<file path="config.mk">
export PLATFORM = ihp-sg13g2
export DESIGN_NAME = pipelined_adder_nbit_flat
export DESIGN_NICKNAME = d
export VERILOG_FILES = /design/src/rtl/pipelined_adder_nbit_pkg.sv /design/src/rtl/pipelined_adder_nbit_if.sv /design/src/rtl/pipelined_adder_nbit_carry_chunk_adder.sv /design/src/rtl/pipelined_adder_nbit.sv /design/src/flat_wrapper.sv
export SDC_FILE = /design/constraint.sdc
export NUM_CORES = 1
export LEC_CHECK = 0
export BUFFER_PORTS_ARGS = -buffer_cell sg13g2_buf_2
export CELL_PAD_IN_SITES_DETAIL_PLACEMENT = 1
export CELL_PAD_IN_SITES_GLOBAL_PLACEMENT = 1
export CORE_UTILIZATION = 52
export DETAILED_ROUTE_END_ITERATION = 7
export PLACE_DENSITY_LB_ADDON = 0.05
export SLEW_MARGIN = 20
export SYNTH_ARGS = -nofsm -noshare
export SYNTH_HDL_FRONTEND = slang
export SYNTH_SLANG_ARGS = --single-unit
export TNS_END_PERCENT = 1
</file>
<file path="constraint.sdc">
create_clock -name clk -period 1.8 [get_ports clk]
set_clock_uncertainty 0.2 [all_clocks]
set_input_delay 0 -clock clk [delete_from_list [all_inputs] [get_ports clk]]
set_output_delay 0 -clock clk [all_outputs]
set_load 0.05 [all_outputs]
</file>
<file path="src/rtl/pipelined_adder_nbit_pkg.sv">
// ---------------------------------------------------------------------------
// adder_pkg
// Shared definitions for the pipelined N-bit add/subtract unit.
//   OP_ADD / OP_SUB : encodings of the 'sub' operand-mode bit
//   chunk_ok()      : parameter legality test used at elaboration
// ---------------------------------------------------------------------------
package adder_pkg;

  localparam logic OP_ADD = 1'b0;
  localparam logic OP_SUB = 1'b1;

  // True when the operand width splits into a whole number of chunks.
  function automatic bit chunk_ok(input int unsigned width, input int unsigned chunk);
    return (chunk != 32'd0) && (width != 32'd0) && ((width % chunk) == 32'd0);
  endfunction

endpackage

</file>
<file path="src/rtl/pipelined_adder_nbit_if.sv">
// ---------------------------------------------------------------------------
// pipelined_adder_nbit_if
// Streaming operand/result bundle of the pipelined adder.
//   in_valid/in_ready   : operand handshake (a, b, sub, cin)
//   out_valid/out_ready : result handshake (sum, cout, ovf)
// Modports:
//   master : operand source + result consumer
//   slave  : the adder itself
// ---------------------------------------------------------------------------
interface pipelined_adder_nbit_if #(
  parameter int WIDTH = 16
);
  logic             in_valid;
  logic             in_ready;
  logic [WIDTH-1:0] a;
  logic [WIDTH-1:0] b;
  logic             sub;
  logic             cin;
  logic             out_valid;
  logic             out_ready;
  logic [WIDTH-1:0] sum;
  logic             cout;
  logic             ovf;

  modport master (
    output in_valid, a, b, sub, cin, out_ready,
    input  in_ready, out_valid, sum, cout, ovf
  );

  modport slave (
    input  in_valid, a, b, sub, cin, out_ready,
    output in_ready, out_valid, sum, cout, ovf
  );
endinterface

</file>
<file path="src/rtl/pipelined_adder_nbit_carry_chunk_adder.sv">
// ---------------------------------------------------------------------------
// carry_chunk_adder
// Combinational W-bit adder slice: {co, s} = x + y + ci.
// Ports:
//   x, y : W-bit operand slices
//   ci   : carry into the slice
//   s    : W-bit slice sum
//   co   : carry out of the slice MSB
// ---------------------------------------------------------------------------
module carry_chunk_adder #(
  parameter int W = 4
) (
  input  logic [W-1:0] x,
  input  logic [W-1:0] y,
  input  logic         ci,
  output logic [W-1:0] s,
  output logic         co
);

  assign {co, s} = {1'b0, x} + {1'b0, y} + {{W{1'b0}}, ci};

endmodule

</file>
<file path="src/rtl/pipelined_adder_nbit.sv">
// ---------------------------------------------------------------------------
// pipelined_adder_nbit
// N-bit add/subtract unit whose carry chain is cut into CHUNK-bit slices,
// one register stage per slice (latency = STAGES = WIDTH/CHUNK cycles).
// Streaming valid/ready on both sides; the whole pipe advances together.
// Ports:
//   clk   : rising-edge clock
//   rst_n : asynchronous active-low reset
//   bus   : slave side of pipelined_adder_nbit_if
//           (in_valid/in_ready/a/b/sub/cin, out_valid/out_ready/sum/cout/ovf)
// ---------------------------------------------------------------------------
module pipelined_adder_nbit
  import adder_pkg::*;
#(
  parameter int WIDTH = 16,
  parameter int CHUNK = 4
) (
  input logic                  clk,
  input logic                  rst_n,
  pipelined_adder_nbit_if.slave bus
);

  localparam int STAGES = WIDTH / CHUNK;
  localparam int LAST   = STAGES - 1;

  if (!chunk_ok(WIDTH, CHUNK)) begin : g_cfg_check
    $fatal(1, "pipelined_adder_nbit: WIDTH must be a non-zero multiple of CHUNK");
  end

  // Stage registers. a_r/b_r carry the (skewed) operands forward so upper
  // chunks are still available when their stage is reached; s_r holds the
  // sum chunks resolved so far; c_r is the carry out of the stage's chunk.
  logic [WIDTH-1:0] a_r [STAGES];
  logic [WIDTH-1:0] b_r [STAGES];
  logic [WIDTH-1:0] s_r [STAGES];
  logic             c_r [STAGES];
  logic             v_r [STAGES];
  logic             ovf_r;

  // Inputs seen by each stage this cycle (bus for stage 0, previous stage otherwise).
  logic [WIDTH-1:0] src_a_s [STAGES];
  logic [WIDTH-1:0] src_b_s [STAGES];
  logic [WIDTH-1:0] src_s_s [STAGES];
  logic             src_c_s [STAGES];
  logic             src_v_s [STAGES];
  logic [WIDTH-1:0] nxt_s_s [STAGES];
  logic [CHUNK-1:0] chunk_s_s [STAGES];
  logic             chunk_co_s [STAGES];
  logic             adv_s;

  // Bubbles are not collapsed: the pipe moves only as a whole.
  assign adv_s         = ~v_r[LAST] | bus.out_ready;
  assign bus.in_ready  = adv_s;
  assign bus.out_valid = v_r[LAST];
  assign bus.sum       = s_r[LAST];
  assign bus.cout      = c_r[LAST];
  assign bus.ovf       = ovf_r;

  // Select the operands/carry feeding each stage; subtract is a + ~b + 1.
  always_comb begin
    src_a_s[0] = bus.a;
    src_s_s[0] = {WIDTH{1'b0}};
    src_v_s[0] = bus.in_valid;
    case (bus.sub)
      OP_ADD: begin
        src_b_s[0] = bus.b;
        src_c_s[0] = bus.cin;
      end
      OP_SUB: begin
        src_b_s[0] = ~bus.b;
        src_c_s[0] = 1'b1;
      end
      default: begin
        src_b_s[0] = bus.b;
        src_c_s[0] = bus.cin;
      end
    endcase
    for (int k = 1; k < STAGES; k++) begin
      src_a_s[k] = a_r[k-1];
      src_b_s[k] = b_r[k-1];
      src_s_s[k] = s_r[k-1];
      src_c_s[k] = c_r[k-1];
      src_v_s[k] = v_r[k-1];
    end
  end

  for (genvar k = 0; k < STAGES; k++) begin : g_chunk
    carry_chunk_adder #(
      .W (CHUNK)
    ) u_add (
      .x  (src_a_s[k][k*CHUNK +: CHUNK]),
      .y  (src_b_s[k][k*CHUNK +: CHUNK]),
      .ci (src_c_s[k]),
      .s  (chunk_s_s[k]),
      .co (chunk_co_s[k])
    );
  end

  // Splice each stage's freshly resolved chunk into the partial sum.
  always_comb begin
    for (int k = 0; k < STAGES; k++) begin
      nxt_s_s[k]                  = src_s_s[k];
      nxt_s_s[k][k*CHUNK +: CHUNK] = chunk_s_s[k];
    end
  end

  // Pipeline registers: shift all stages together on advance, else hold.
  always_ff @(posedge clk or negedge rst_n) begin
    if (!rst_n) begin
      for (int k = 0; k < STAGES; k++) begin
        v_r[k] <= 1'b0;
        a_r[k] <= {WIDTH{1'b0}};
        b_r[k] <= {WIDTH{1'b0}};
        s_r[k] <= {WIDTH{1'b0}};
        c_r[k] <= 1'b0;
      end
      ovf_r <= 1'b0;
    end else if (adv_s) begin
      for (int k = 0; k < STAGES; k++) begin
        v_r[k] <= src_v_s[k];
        a_r[k] <= src_a_s[k];
        b_r[k] <= src_b_s[k];
        s_r[k] <= nxt_s_s[k];
        c_r[k] <= chunk_co_s[k];
      end
      // Overflow: operands (after inversion) agree in sign but the sum does not.
      ovf_r <= (src_a_s[LAST][WIDTH-1] == src_b_s[LAST][WIDTH-1]) &
               (nxt_s_s[LAST][WIDTH-1] != src_a_s[LAST][WIDTH-1]);
    end
  end

endmodule

</file>
<file path="src/flat_wrapper.sv">
// flat-port wrapper written by rule: the top's interface ports become plain ports
module pipelined_adder_nbit_flat import adder_pkg::*;
#(
  parameter int WIDTH = 16,
  parameter int CHUNK = 4
)
  (clk, rst_n, bus_in_valid, bus_a, bus_b, bus_sub, bus_cin, bus_out_ready, bus_in_ready, bus_out_valid, bus_sum, bus_cout, bus_ovf);
  pipelined_adder_nbit_if #(.WIDTH(WIDTH)) bus_i ();
  input logic clk;
  input logic rst_n;
  input wire logic [$bits(bus_i.in_valid)-1:0] bus_in_valid;
  input wire logic [$bits(bus_i.a)-1:0] bus_a;
  input wire logic [$bits(bus_i.b)-1:0] bus_b;
  input wire logic [$bits(bus_i.sub)-1:0] bus_sub;
  input wire logic [$bits(bus_i.cin)-1:0] bus_cin;
  input wire logic [$bits(bus_i.out_ready)-1:0] bus_out_ready;
  output wire logic [$bits(bus_i.in_ready)-1:0] bus_in_ready;
  output wire logic [$bits(bus_i.out_valid)-1:0] bus_out_valid;
  output wire logic [$bits(bus_i.sum)-1:0] bus_sum;
  output wire logic [$bits(bus_i.cout)-1:0] bus_cout;
  output wire logic [$bits(bus_i.ovf)-1:0] bus_ovf;
  assign bus_i.in_valid = bus_in_valid;
  assign bus_i.a = bus_a;
  assign bus_i.b = bus_b;
  assign bus_i.sub = bus_sub;
  assign bus_i.cin = bus_cin;
  assign bus_i.out_ready = bus_out_ready;
  assign bus_in_ready = bus_i.in_ready;
  assign bus_out_valid = bus_i.out_valid;
  assign bus_sum = bus_i.sum;
  assign bus_cout = bus_i.cout;
  assign bus_ovf = bus_i.ovf;
  pipelined_adder_nbit #(.WIDTH(WIDTH), .CHUNK(CHUNK)) u_core (.clk(clk), .rst_n(rst_n), .bus(bus_i));
endmodule
</file>
Word level (Yosys, flattened, before mapping)
Cells that the tools add are included.

$add $sub $neg: 8. Eq/ne operators: 2. Mux-type cells: 2. Bitwise logic cells: 5.

Operators with widths (number): one-hot mux 16 bit (2 select lines) (1); adder 4 x 4 -> 5 bit (4); adder 5 x 1 -> 5 bit (4); inverter 16 bit (1); inverter 1 bit (2); one-hot mux 1 bit (2 select lines) (1); AND 1 bit (1); equality test 1 bit (1); inequality test 1 bit (1); OR 1 bit (1).

Bits in registers: 145. Word-level logic and storage cells: 36.

Logic depth before layout (Yosys ltp)
Gate-level depths: netlist (run 1).

Depth in word-level cells: 4. Mapped depth: 7. Gate-level depth less buffers: 6.

Hierarchy
Synthesis (run 1) repeated with hierarchy kept, for this count alone.

Cell total of the unflattened synthesis: 327. Area total of the unflattened synthesis: 8210.0 µm².

By module, submodules not included: pipelined_adder_nbit (times used 1, cells an instance 243, area each 7237.6 µm², sequential area each 4751.9 µm²); carry_chunk_adder (times used 4, cells an instance 21, area each 243.1 µm², sequential area each 0.0 µm²).

Worst setup path after synthesis (run 1)
Ideal clock, no wire load.

Path kind: register to register. Start: register u_core.v_r (netlist bit u_core.bus.out_valid). End: register u_core.b_r[30] (netlist bit). Library setup time: 137 ps. Arrival: 1062 ps. Data required time: 1463 ps. Slack: 400 ps. Stages on the path, launching flop included: 8. Period minus slack after synthesis: 1400 ps. Cell sequence: dfrbpq_1 > nor2b_1 > buf_2 > inv_1 > buf_2 > buf_1 > nand2_1 > o21ai_1.

Word-level cells in the longest chain between the ends: 2.

Ends and longest elaborated chain: start, declared (RTL line pipelined_adder_nbit.sv:37) `logic v_r [STAGES];`; start signal, assigned by index (RTL line pipelined_adder_nbit.sv:120) `v_r[k] <= src_v_s[k];`; inverter 1 bit (RTL line pipelined_adder_nbit.sv:52) `assign adv_s = ~v_r[LAST] | bus.out_ready;`; OR 1 bit (RTL line pipelined_adder_nbit.sv:52); net bus_in_ready (RTL line flat_wrapper.sv:17) `output wire logic [$bits(bus_i.in_ready)-1:0] bus_in_ready;`; end signal, assigned by index (RTL line pipelined_adder_nbit.sv:113) `b_r[k] <= {WIDTH{1'b0}};`; end signal, assigned by index (RTL line pipelined_adder_nbit.sv:122) `b_r[k] <= src_b_s[k];`; end, declared (RTL line pipelined_adder_nbit.sv:34) `logic [WIDTH-1:0] b_r [STAGES];`.

The timed path passes the listed nets, and every way through them passes these cells. A chain may end at the register's enable or synchronous reset.

Worst setup path after layout (run 1)
Start: input port bus_a[2]. End: register u_core.s_r (netlist bit u_core.nxt_s_s[34]).

Word-level cells in the longest chain between the ends: 2.

Ends and longest elaborated chain: start, declared (RTL line flat_wrapper.sv:12) `input wire logic [$bits(bus_i.a)-1:0] bus_a;`; adder 4 x 4 -> 5 bit (RTL line pipelined_adder_nbit_carry_chunk_adder.sv:20) `assign {co, s} = {1'b0, x} + {1'b0, y} + {{W{1'b0}}, ci};`; adder 5 x 1 -> 5 bit (RTL line pipelined_adder_nbit_carry_chunk_adder.sv:20); end signal, assigned by index (RTL line pipelined_adder_nbit.sv:114) `s_r[k] <= {WIDTH{1'b0}};`; end signal, assigned by index (RTL line pipelined_adder_nbit.sv:123) `s_r[k] <= nxt_s_s[k];`; end, declared (RTL line pipelined_adder_nbit.sv:35) `logic [WIDTH-1:0] s_r [STAGES];`.

Every way passes these cells.

==> results.py, run 1 <==
metrics = {
    "hold_path": {
        "holdPathStages": 3,
        "hold_path.class": "in2reg",
        "holdPathEnd": "u_core.a_r[63]",
        "min-delay-start": "bus_a[15]",
    },
    "timing": {
        "rsz0062_at_grt": "no",
        "period_share": 0.9597,
        "finalSetupViolCount": 0,
        "drv_fanout": 1,
        "slew_headroom": 0.8779,
        "finalMaxSlewViolations": 0,
        "fmax_mhz": 578.9,
        "tightestPinTransition_ns": 0.3063,
        "fin_crit_ns": 1.728,
        "setup-tns-final_ns": 0,
        "hold_viol": 0,
    },
    "setup_path": {
        "worst_ep_required_time_ns": 1.81,
        "cp_slowest_cell": "dlygate4sd3_1",
        "cpLargestDelayFamily": "buffers and inverters",
        "r2r_end": "u_core.c_r[3]",
        "reg2regPathDepth": 6,
        "max_stage_delay_ns": 0.39,
        "cp.arrival_ns": 1.74,
        "critical_path_class": "in2reg",
        "crit_fanout": 8,
        "reg2reg_slack_ns": 0.20,
        "worstReg2RegStart": "u_core.bus.out_valid",
        "endpoint_kind": "flip-flop",
        "worstPathCellList": "dlygate4sd3_1, buf_2, buf_1, xnor2_1, dlygate4sd3_1, xnor2_1, xnor2_1, dlygate4sd3_1, a21oi_1",
        "cp.buffers_inverters": 5,
        "start_kind": "primary input",
    },
    "floorplanning": {
        "io_pins": 58,
        "core_um2": 15100,
        "start_util": 0.5418,
        "nWellTaps": 0,
        "die_x_um": 160.4,
        "die_area_um2": 25730,
        "die_h_um": 160.4,
        "fp-row-count": 32,
    },
    "route": {
        "drt-initial-drc-count": 153,
        "vias_per_cell": 5.702,
        "drcViolationCount": 0,
        "drt-wirelength-per-cell_um": 24.74,
        "drt-total-wl_mm": 13.93,
        "antenna_left": 0,
        "dr.pass1.iters": 4,
        "vias": 3210,
    },
    "logic_synthesis": {
        "yosysUniqueCellTypes": 31,
        "yosys_warnings": 1,
        "yosysSeqAreaShare": 0.5810,
        "synth_seq_cells": 97,
        "synth_largest_area_cell": "dfrbpq_1",
        "yosysTopAreaCellShare": 0.5810,
        "synth.avg_cell_area_um2": 20.92,
        "syn-cell-area_um2": 8179,
        "synth_area_leaders": "dfrbpq_1 58%, mux2_1 14%, xnor2_1 5.7%, o21ai_1 5.4%, nand2_1 3.9%",
        "synthCells": 391,
        "synth_fp_nets": 429,
        "ys.flop_type": "dfrbpq_1",
    },
    "placed_design": {
        "placedInstanceArea_um2": 8807,
        "place_hpwl_mm": 9.682,
        "port_buffers": 57,
        "place_congestion": 0.4679,
    },
    "grt": {
        "grt_start_max_net_pins": 17,
        "grt_pass1_wl_mm": 22.75,
        "grt_use_total": 0.07652,
        "gr-total-overflow": 0,
        "grt_pass1_vias": 3528,
        "antenna_found_initial": 0,
    },
    "power": {
        "power_density_nw_per_um2": 788.1,
        "report.power.total_w": 0.008086,
        "peakVddDrop_uv": 22690,
        "leakagePower_nw": 324.6,
    },
    "status": {
        "violations": "fanout limit",
        "outcome": "finished, violations left",
    },
    "clocking": {
        "cts_tree": "built",
        "cts.sinks": 97,
        "clockRootBuffer": "buf_4",
        "ctsResizeCount": 0,
        "clock_path_buffers": 2,
        "cts_inserted_buffers": 17,
        "clk_pin_slew_ns": 0.04,
        "clock_latency_ns": 0.34,
        "cts_setup_buffers": 0,
        "htreeDepth": 4,
    },
    "finish": {
        "drive_above_1_share": 0.1439,
        "n_antenna_cell": 0,
        "final_area_um2": 10260,
        "nets": 588,
        "synthToLayoutAreaGrowth_pct": 25.44,
    },
    "run": {
        "cap_violations": 0,
    },
}
[routing by layer]
metal | wire length (um) | GRT usage | vias up
Metal4 | 114 | 0.0007055 | 0
Metal5 | 0 | 0 | -
Metal1 | - | - | 1745
Metal3 | 5624 | 0.1089 | 20
Metal2 | 8188 | 0.2086 | 1445
[cells in the mapped netlist, drive strengths merged (2+ instances only)]
| library cell | number |
|---|---|
| a21oi | 11 |
| a22oi | 2 |
| and2 | 5 |
| buf | 21 |
| dfrbpq | 97 |
| inv | 12 |
| mux2 | 62 |
| nand2 | 44 |
| nand2b | 5 |
| nand3 | 7 |
| nand3b | 2 |
| nand4 | 2 |
| nor2 | 12 |
| nor3 | 6 |
| o21ai | 49 |
| or2 | 4 |
| xnor2 | 32 |
| xor2 | 12 |
[worst max-delay path by stage]
stage	startpoint	cells after the start	slack, ns	endpoint
CTS	bus_a[2]	9	0.09	u_core.nxt_s_s[34]
global route	bus_a[2]	9	0.03	u_core.nxt_s_s[34]
finish	bus_a[2]	9	0.07	u_core.nxt_s_s[34]
global placement	u_core.bus.out_valid	4	0.51	u_core.a_r[46]
floorplan	u_core.bus.out_valid	7	0.40	u_core.b_r[30]
detailed placement	u_core.bus.out_valid	5	0.45	u_core.src_v_s[0]
[report_power, final]
part	internal [W]	switching, W
registers	0.00420	0.000386
clock network	0.000696	0.000541
logic	0.00114	0.00113
total	0.00603	0.00206
[layout make-up]
| type | instances | area [um^2] |
|---|---|---|
| Fill cell | 880 | 4835 |
| Sequential cell | 97 | 4752 |
| Multi-Input combinational cell | 261 | 3146 |
| Timing Repair Buffer | 161 | 1822 |
| Clock buffer | 17 | 391.9 |
| Clock inverter | 15 | 81.65 |
| Inverter | 12 | 67.13 |
[placed cells by master (no fill, tap or decap), types with 2 or more instances in the layout]
| cell type | netlist | routed |
|---|---|---|
| a21oi_1 | 10 | 10 |
| a22oi_1 | 2 | 2 |
| and2_1 | 5 | 5 |
| buf_1 | 10 | 41 |
| buf_2 | 9 | 60 |
| buf_8 | 0 | 16 |
| dfrbpq_1 | 97 | 97 |
| dlygate4sd3_1 | 0 | 60 |
| inv_1 | 11 | 26 |
| mux2_1 | 62 | 62 |
| nand2_1 | 44 | 44 |
| nand2b_1 | 4 | 4 |
| nand3_1 | 7 | 7 |
| nand3b_1 | 2 | 2 |
| nand4_1 | 2 | 2 |
| nor2_1 | 12 | 12 |
| nor3_1 | 5 | 5 |
| o21ai_1 | 49 | 49 |
| or2_1 | 4 | 4 |
| xnor2_1 | 32 | 32 |
| xor2_1 | 12 | 12 |
[stage by stage]
step           setup WS (ns)  hold slack [ns]  utilization  std cells
6_report             0.07249          0.01903       0.6797        563
5_1_grt              0.02683         0.001009       0.6797        563
4_1_cts              0.09097        0.0008463       0.6786        562
3_5_place_dp          0.4476         -0.01019       0.5834        471
3_3_place_gp          0.5080         -0.01168       0.5834        471
2_1_floorplan         0.4003          -0.1030            -        391
[worst register-to-register path, stage by stage (launching register included)]
cell,delay (ns)
dfrbpq_1,0.18
nor2b_1,0.20
inv_1,0.19
buf_1,0.23
o21ai_1,0.07
dlygate4sd3_1,0.38
o21ai_1,0.05
[state kept, by name, summed over array words and instances (netlist names)]
name	count
u_core.bus.ovf	1
u_core.a_r	24
u_core.bus.out_valid	1
u_core.c_r	3
u_core.bus.sum	16
u_core.bus.cout	1
u_core.b_r	24
u_core.nxt_s_s	24
u_core.src_v_s	3
[timing repair]
| action | 4_1_cts | 5_1_grt |
|---|---|---|
| hold endpoints to repair | 68 | 1 |
| hold buffers | 59 | 1 |
| endpoints found under the setup margin | 0 | 0 |
[cells by family (layout without fill, tap and decap cells)]
| group | Yosys count | in the layout | share of synthesized area |
|---|---|---|---|
| buf+inv | 33 | 205 | 0.03438 |
| xor+xnor | 44 | 44 | 0.07808 |
| compound gates | 64 | 64 | 0.07319 |
| flops | 97 | 97 | 0.5810 |
| simple gates | 90 | 90 | 0.09117 |
| mux | 63 | 63 | 0.1422 |
No activity file was read; power rests on OpenSTA's default activity.
==> run 2, diff against run 1 <==
--- a/config.mk
+++ b/config.mk
@@ -6,11 +6,13 @@
 export NUM_CORES = 1
 export LEC_CHECK = 0
 export BUFFER_PORTS_ARGS = -buffer_cell sg13g2_buf_2
+export CAP_MARGIN = 5
 export CELL_PAD_IN_SITES_DETAIL_PLACEMENT = 1
 export CELL_PAD_IN_SITES_GLOBAL_PLACEMENT = 1
 export CORE_UTILIZATION = 52
 export DETAILED_ROUTE_END_ITERATION = 7
 export PLACE_DENSITY_LB_ADDON = 0.05
+export REMOVE_ABC_BUFFERS = 1
 export SLEW_MARGIN = 20
 export SYNTH_ARGS = -nofsm -noshare
 export SYNTH_HDL_FRONTEND = slang
==> run 2 against run 1 <==
  * The run still ends with fanout limit unresolved
  * Fmax decreased by 0.96%
  * Utilization decreased by 0.40 points
  * Non-clock buffer count decreased by 3
  * Cell count decreased by 0.53%
  * Via count increased by 1.9%
==> results.py, run 2 (synthesized netlist as in run 1, its figures left out) <==
metrics = {
    "status": {
        "outcome": "finished, violations left",
        "violations": "fanout limit",
    },
    "clocking": {
        "clk_pin_slew_ns": 0.04,
        "cts_inserted_buffers": 17,
        "clock_path_buffers": 2,
        "cts_setup_buffers": 0,
        "htreeDepth": 4,
        "clockRootBuffer": "buf_4",
        "clock_latency_ns": 0.34,
        "cts.sinks": 97,
        "cts_tree": "built",
    },
    "hold_path": {
        "holdPathStages": 3,
        "hold_path.class": "in2reg",
        "min-delay-start": "bus_a[8]",
        "holdPathEnd": "u_core.a_r[56]",
    },
    "timing": {
        "hold_viol": 0,
        "finalWorstSetupSlack_ns": 0.05570,
        "setup-tns-final_ns": 0,
        "finalMaxSlewViolations": 0,
        "period_share": 0.9691,
        "rsz0062_at_grt": "no",
        "tightestPinTransition_ns": 0.3279,
        "drv_fanout": 1,
        "fin_crit_ns": 1.744,
        "fmax_mhz": 573.3,
        "whs_ns": 0.01429,
        "finalSetupViolCount": 0,
        "slew_headroom": 0.8692,
    },
    "finish": {
        "nets": 585,
        "mostFrequentLayoutCells": "97 x dfrbpq_1, 62 x mux2_1, 59 x buf_2",
        "n_antenna_cell": 0,
        "drive_above_1_share": 0.1429,
        "final_cell_count_no_fill": 560,
        "final_area_um2": 10200,
        "synthToLayoutAreaGrowth_pct": 24.71,
        "final_common_cell": "dfrbpq_1",
    },
    "setup_path": {
        "cp_common_cell": "dlygate4sd3_1",
        "cp.arrival_ns": 1.77,
        "endpoint_kind": "flip-flop",
        "worst_ep_required_time_ns": 1.82,
        "cp-startpoint": "bus_sub",
        "cp_slowest_cell": "dlygate4sd3_1",
        "max_stage_delay_ns": 0.43,
        "reg2reg_slack_ns": 0.14,
        "r2r_end": "u_core.b_r[59]",
        "start_kind": "primary input",
        "crit_fanout": 8,
        "reg2regPathDepth": 7,
        "worstReg2RegStart": "u_core.bus.out_valid",
        "critical_path_class": "in2reg",
        "worstPathCellList": "dlygate4sd3_1, buf_2, buf_1, xnor2_1, dlygate4sd3_1, o21ai_1, dlygate4sd3_1",
    },
    "placed_design": {
        "port_buffers": 57,
        "place_congestion": 0.4878,
        "place_hpwl_mm": 9.821,
        "placed_cells": 472,
        "placedInstanceArea_um2": 8811,
        "place_ws_ns": 0.3942,
    },
    "route": {
        "drcViolationCount": 0,
        "dr.pass1.iters": 4,
        "vias": 3271,
        "routed-wl-metal3_mm": 5.394,
        "drt-wirelength-per-cell_um": 25.88,
        "drt-initial-drc-count": 199,
        "antenna_left": 0,
        "drt-total-wl_mm": 14.49,
        "dr_wl_metal4_um": 212,
        "wl_metal2_mm": 8.872,
        "vias_per_cell": 5.841,
    },
    "grt": {
        "grt_start_max_net_pins": 17,
        "grt_pass1_wl_mm": 23.44,
        "grt_use_total": 0.07890,
        "gr-total-overflow": 0,
        "antenna_found_initial": 0,
        "grt_pass1_vias": 3528,
    },
    "floorplanning": {
        "die_x_um": 160.4,
        "core_um2": 15100,
        "io_pins": 58,
        "die_h_um": 160.4,
        "start_util": 0.5418,
        "nWellTaps": 0,
        "die_area_um2": 25730,
        "fp-row-count": 32,
    },
    "power": {
        "peakVddDrop_uv": 16400,
        "leakagePower_nw": 331.0,
        "power_density_nw_per_um2": 799.2,
    },
    "run": {
        "cap_violations": 0,
    },
}
-- run 2: what timing repair did --
| action | in CTS | in global routing |
|---|---|---|
| endpoints found under the hold margin | 68 | 3 |
| setup endpoints to repair | 0 | 1 |
| gates resized for setup | 0 | 1 |
| hold buffers | 53 | 3 |
-- run 2: stage by stage --
step                total power [W]  utilization
finish                     0.008152       0.6757
global route               0.008553       0.6757
CTS                        0.008144       0.6724
detailed placement         0.006762       0.5837
global placement           0.006662       0.5837
floorplan                  0.006247            -
-- run 2: critical path: cells and delay by family --
| kind | cells | cell delay [ns] |
|---|---|---|
| xor+xnor | 1 | 0.13 |
| compound gates | 1 | 0.12 |
| buf+inv | 5 | 1.52 |
-- run 2: power by group --
group          internal [W]  switching, W  total (W)
sequential          0.00420      0.000403    0.00460
clock              0.000696      0.000562    0.00126
combinational       0.00113       0.00116    0.00229
total               0.00603       0.00213    0.00815
-- run 2: worst max path at each step --
stage | slack [ns] | cells after the start | to
floorplan | -2.93 | 5 | u_core.bus.ovf
global placement | 0.45 | 5 | u_core.bus.sum[6]
detailed placement | 0.39 | 5 | u_core.bus.sum[6]
CTS | 0.14 | 7 | u_core.b_r[59]
global route | 0.01 | 7 | u_core.b_r[57]
finish | 0.06 | 7 | u_core.b_r[57]
-- run 2: layout make-up --
cell class	instances	area, um^2
Clock buffer	17	391.9
Clock inverter	15	81.65
Fill cell	877	4895
Inverter	12	67.13
Multi-Input combinational cell	261	3146
Sequential cell	97	4752
Timing Repair Buffer	158	1762
-- run 2: metal layers --
layer | vias up | global-route usage | part of all wire
Metal5 | - | 0 | 0.00083
Metal1 | 1739 | - | -
Metal3 | 48 | 0.1047 | 0.37
Metal4 | 3 | 0.003351 | 0.015
Metal2 | 1481 | 0.2224 | 0.61
==> run 3, diff against run 2 <==
--- a/config.mk
+++ b/config.mk
@@ -11,7 +11,8 @@
 export CELL_PAD_IN_SITES_GLOBAL_PLACEMENT = 1
 export CORE_UTILIZATION = 52
 export DETAILED_ROUTE_END_ITERATION = 7
-export PLACE_DENSITY_LB_ADDON = 0.05
+export GPL_ROUTABILITY_DRIVEN = 1
+export PLACE_DENSITY = 0.95
 export REMOVE_ABC_BUFFERS = 1
 export SLEW_MARGIN = 20
 export SYNTH_ARGS = -nofsm -noshare
==> run 3 against run 2 <==
  * The flow still finishes with violations (fanout limit)
  * First-iteration DRC count rose by 72%
  * Hold slack improved by 0.010 ns
  * Critical path type unchanged
  * Clock-buffer cell count unchanged
  * Critical path depth grew 1
  * Power is 3.2% higher
  * Final area fell by 0.89%
  * Largest cell class unchanged
  * Highest routed layer unchanged
  * Wire length is 40% higher
==> results.py, run 3 (synthesized netlist as in run 1, its figures left out) <==
metrics = {
    "timing": {
        "setup-tns-final_ns": 0,
        "fmax_mhz": 592.6,
        "hold_viol": 0,
        "rsz0062_at_grt": "no",
        "finalMaxSlewViolations": 0,
        "finalSetupViolCount": 0,
        "drv_fanout": 1,
        "tightestPinTransition_ns": 0.3436,
        "period_share": 0.9375,
        "slew_headroom": 0.8630,
        "fin_crit_ns": 1.688,
    },
    "floorplanning": {
        "die_h_um": 160.4,
        "fp-row-count": 32,
        "start_util": 0.5418,
        "die_area_um2": 25730,
        "core_um2": 15100,
        "io_pins": 58,
        "nWellTaps": 0,
        "die_x_um": 160.4,
    },
    "setup_path": {
        "worst_ep_required_time_ns": 1.79,
        "cp_common_cell": "dlygate4sd3_1",
        "worstPathCellList": "dlygate4sd3_1, buf_2, inv_1, a21oi_1, dlygate4sd3_1, a22oi_1, dlygate4sd3_1, o21ai_1",
        "r2r_end": "u_core.bus.ovf",
        "worstReg2RegStart": "u_core.bus.out_valid",
        "endpoint_kind": "flip-flop",
        "crit_cells": 8,
        "reg2regPathDepth": 6,
        "max_stage_delay_ns": 0.39,
        "reg2reg_slack_ns": 0.21,
        "cp.buffers_inverters": 5,
        "cp.arrival_ns": 1.68,
        "start_kind": "primary input",
        "cpLargestDelayFamily": "buffers and inverters",
        "cp_slowest_cell": "dlygate4sd3_1",
        "crit_fanout": 7,
        "critical_path_class": "in2reg",
    },
    "clocking": {
        "clock_latency_ns": 0.34,
        "cts.sinks": 97,
        "clockRootBuffer": "buf_4",
        "clk_pin_slew_ns": 0.04,
        "cts_inserted_buffers": 17,
        "clock_path_buffers": 2,
        "htreeDepth": 4,
        "cts_tree": "built",
    },
    "finish": {
        "fillCellCount": 871,
        "n_antenna_cell": 0,
        "final_common_cell": "dfrbpq_1",
        "final_core_util": 0.6697,
        "mostFrequentLayoutCells": "97 x dfrbpq_1, 62 x mux2_1, 62 x buf_2",
        "synthToLayoutAreaGrowth_pct": 23.60,
        "final_cell_count_no_fill": 553,
        "drive_above_1_share": 0.1537,
        "nets": 578,
        "final_area_um2": 10110,
    },
    "hold_path": {
        "min-delay-start": "bus_a[9]",
        "hold_path.class": "in2reg",
        "holdPathStages": 3,
        "holdPathEnd": "u_core.a_r[57]",
    },
    "power": {
        "report.power.total_w": 0.008410,
        "peakVddDrop_uv": 14440,
        "leakagePower_nw": 332.1,
        "power_density_nw_per_um2": 831.8,
    },
    "route": {
        "dr_wl_metal4_mm": 1.587,
        "antenna_left": 0,
        "dr.pass1.iters": 4,
        "routed-wl-metal3_mm": 7.402,
        "drt-total-wl_mm": 20.26,
        "drt-initial-drc-count": 343,
        "drt-wirelength-per-cell_um": 36.64,
        "vias": 3816,
        "drcViolationCount": 0,
        "wl_metal2_mm": 11.23,
        "vias_per_cell": 6.901,
    },
    "placed_design": {
        "placed_cells": 471,
        "port_buffers": 57,
        "place_hpwl_mm": 11.01,
        "place_congestion": 0.4913,
        "placedInstanceArea_um2": 8816,
    },
    "grt": {
        "grt_pass1_wl_mm": 31.08,
        "grt_pass1_vias": 3884,
        "grt_use_total": 0.1097,
        "antenna_found_initial": 0,
        "gr-total-overflow": 0,
        "grt_start_max_net_pins": 17,
    },
    "status": {
        "outcome": "finished, violations left",
        "violations": "fanout limit",
    },
    "run": {
        "cap_violations": 0,
    },
}
-- run 3: report_power, final --
group	total [W]	switching, W	internal (W)
Sequential	0.00468	0.000484	0.00420
Clock	0.00129	0.000595	0.000697
Combinational	0.00244	0.00134	0.00109
-- run 3: area by class of cell --
cell class              count  area, um^2  share of cell area
multi-input cells         261        3146              0.3112
flip-flops and latches     97        4752              0.4700
clock inverters            15       81.65            0.008076
clock buffers              17       391.9             0.03877
inverters                  12       68.95            0.006820
repair buffers            151        1669              0.1651
-- run 3: metal layers --
metal / up-vias / part of all wire / global-route usage
Metal3: 176 / 0.37 / 0.1347
Metal2: 1915 / 0.55 / 0.3146
Metal5: - / 0.0020 / 0
Metal1: 1722 / - / -
Metal4: 3 / 0.078 / 0.01358
-- run 3: metrics by stage --
| stage | hold slack (ns) | worst slack [ns] |
|---|---|---|
| 3_5_place_dp | -0.005381 | 0.4083 |
| 4_1_cts | 0.0006309 | 0.1207 |
| 3_3_place_gp | -0.01043 | 0.4684 |
| 6_report | 0.02474 | 0.1125 |
| 5_1_grt | 0.003652 | 0.04615 |
| 2_1_floorplan | -0.1030 | -2.927 |
-- run 3: worst max-delay path by stage --
stage,startpoint,end,slack (ns)
4_1_cts,u_core.bus.out_valid,bus_in_ready,0.12
2_1_floorplan,u_core.bus.out_valid,u_core.bus.ovf,-2.93
3_3_place_gp,u_core.bus.out_valid,u_core.nxt_s_s[17],0.47
6_report,bus_sub,u_core.c_r[3],0.11
5_1_grt,u_core.bus.out_valid,bus_in_ready,0.05
3_5_place_dp,u_core.bus.out_valid,u_core.bus.ovf,0.41
-- run 3: worst min-delay path, delay by kind of cell --
kind | cells | cell delay [ns]
buffers and inverters | 2 | 0.42
multiplexers | 1 | 0.09
-- run 3: timing repair --
| action | in CTS | in global routing |
|---|---|---|
| setup endpoints to repair | 0 | 2 |
| hold endpoints to repair | 73 | 0 |
| gates resized for setup | 0 | 2 |
| setup buffers | 0 | 0 |
| hold buffers | 50 | 0 |
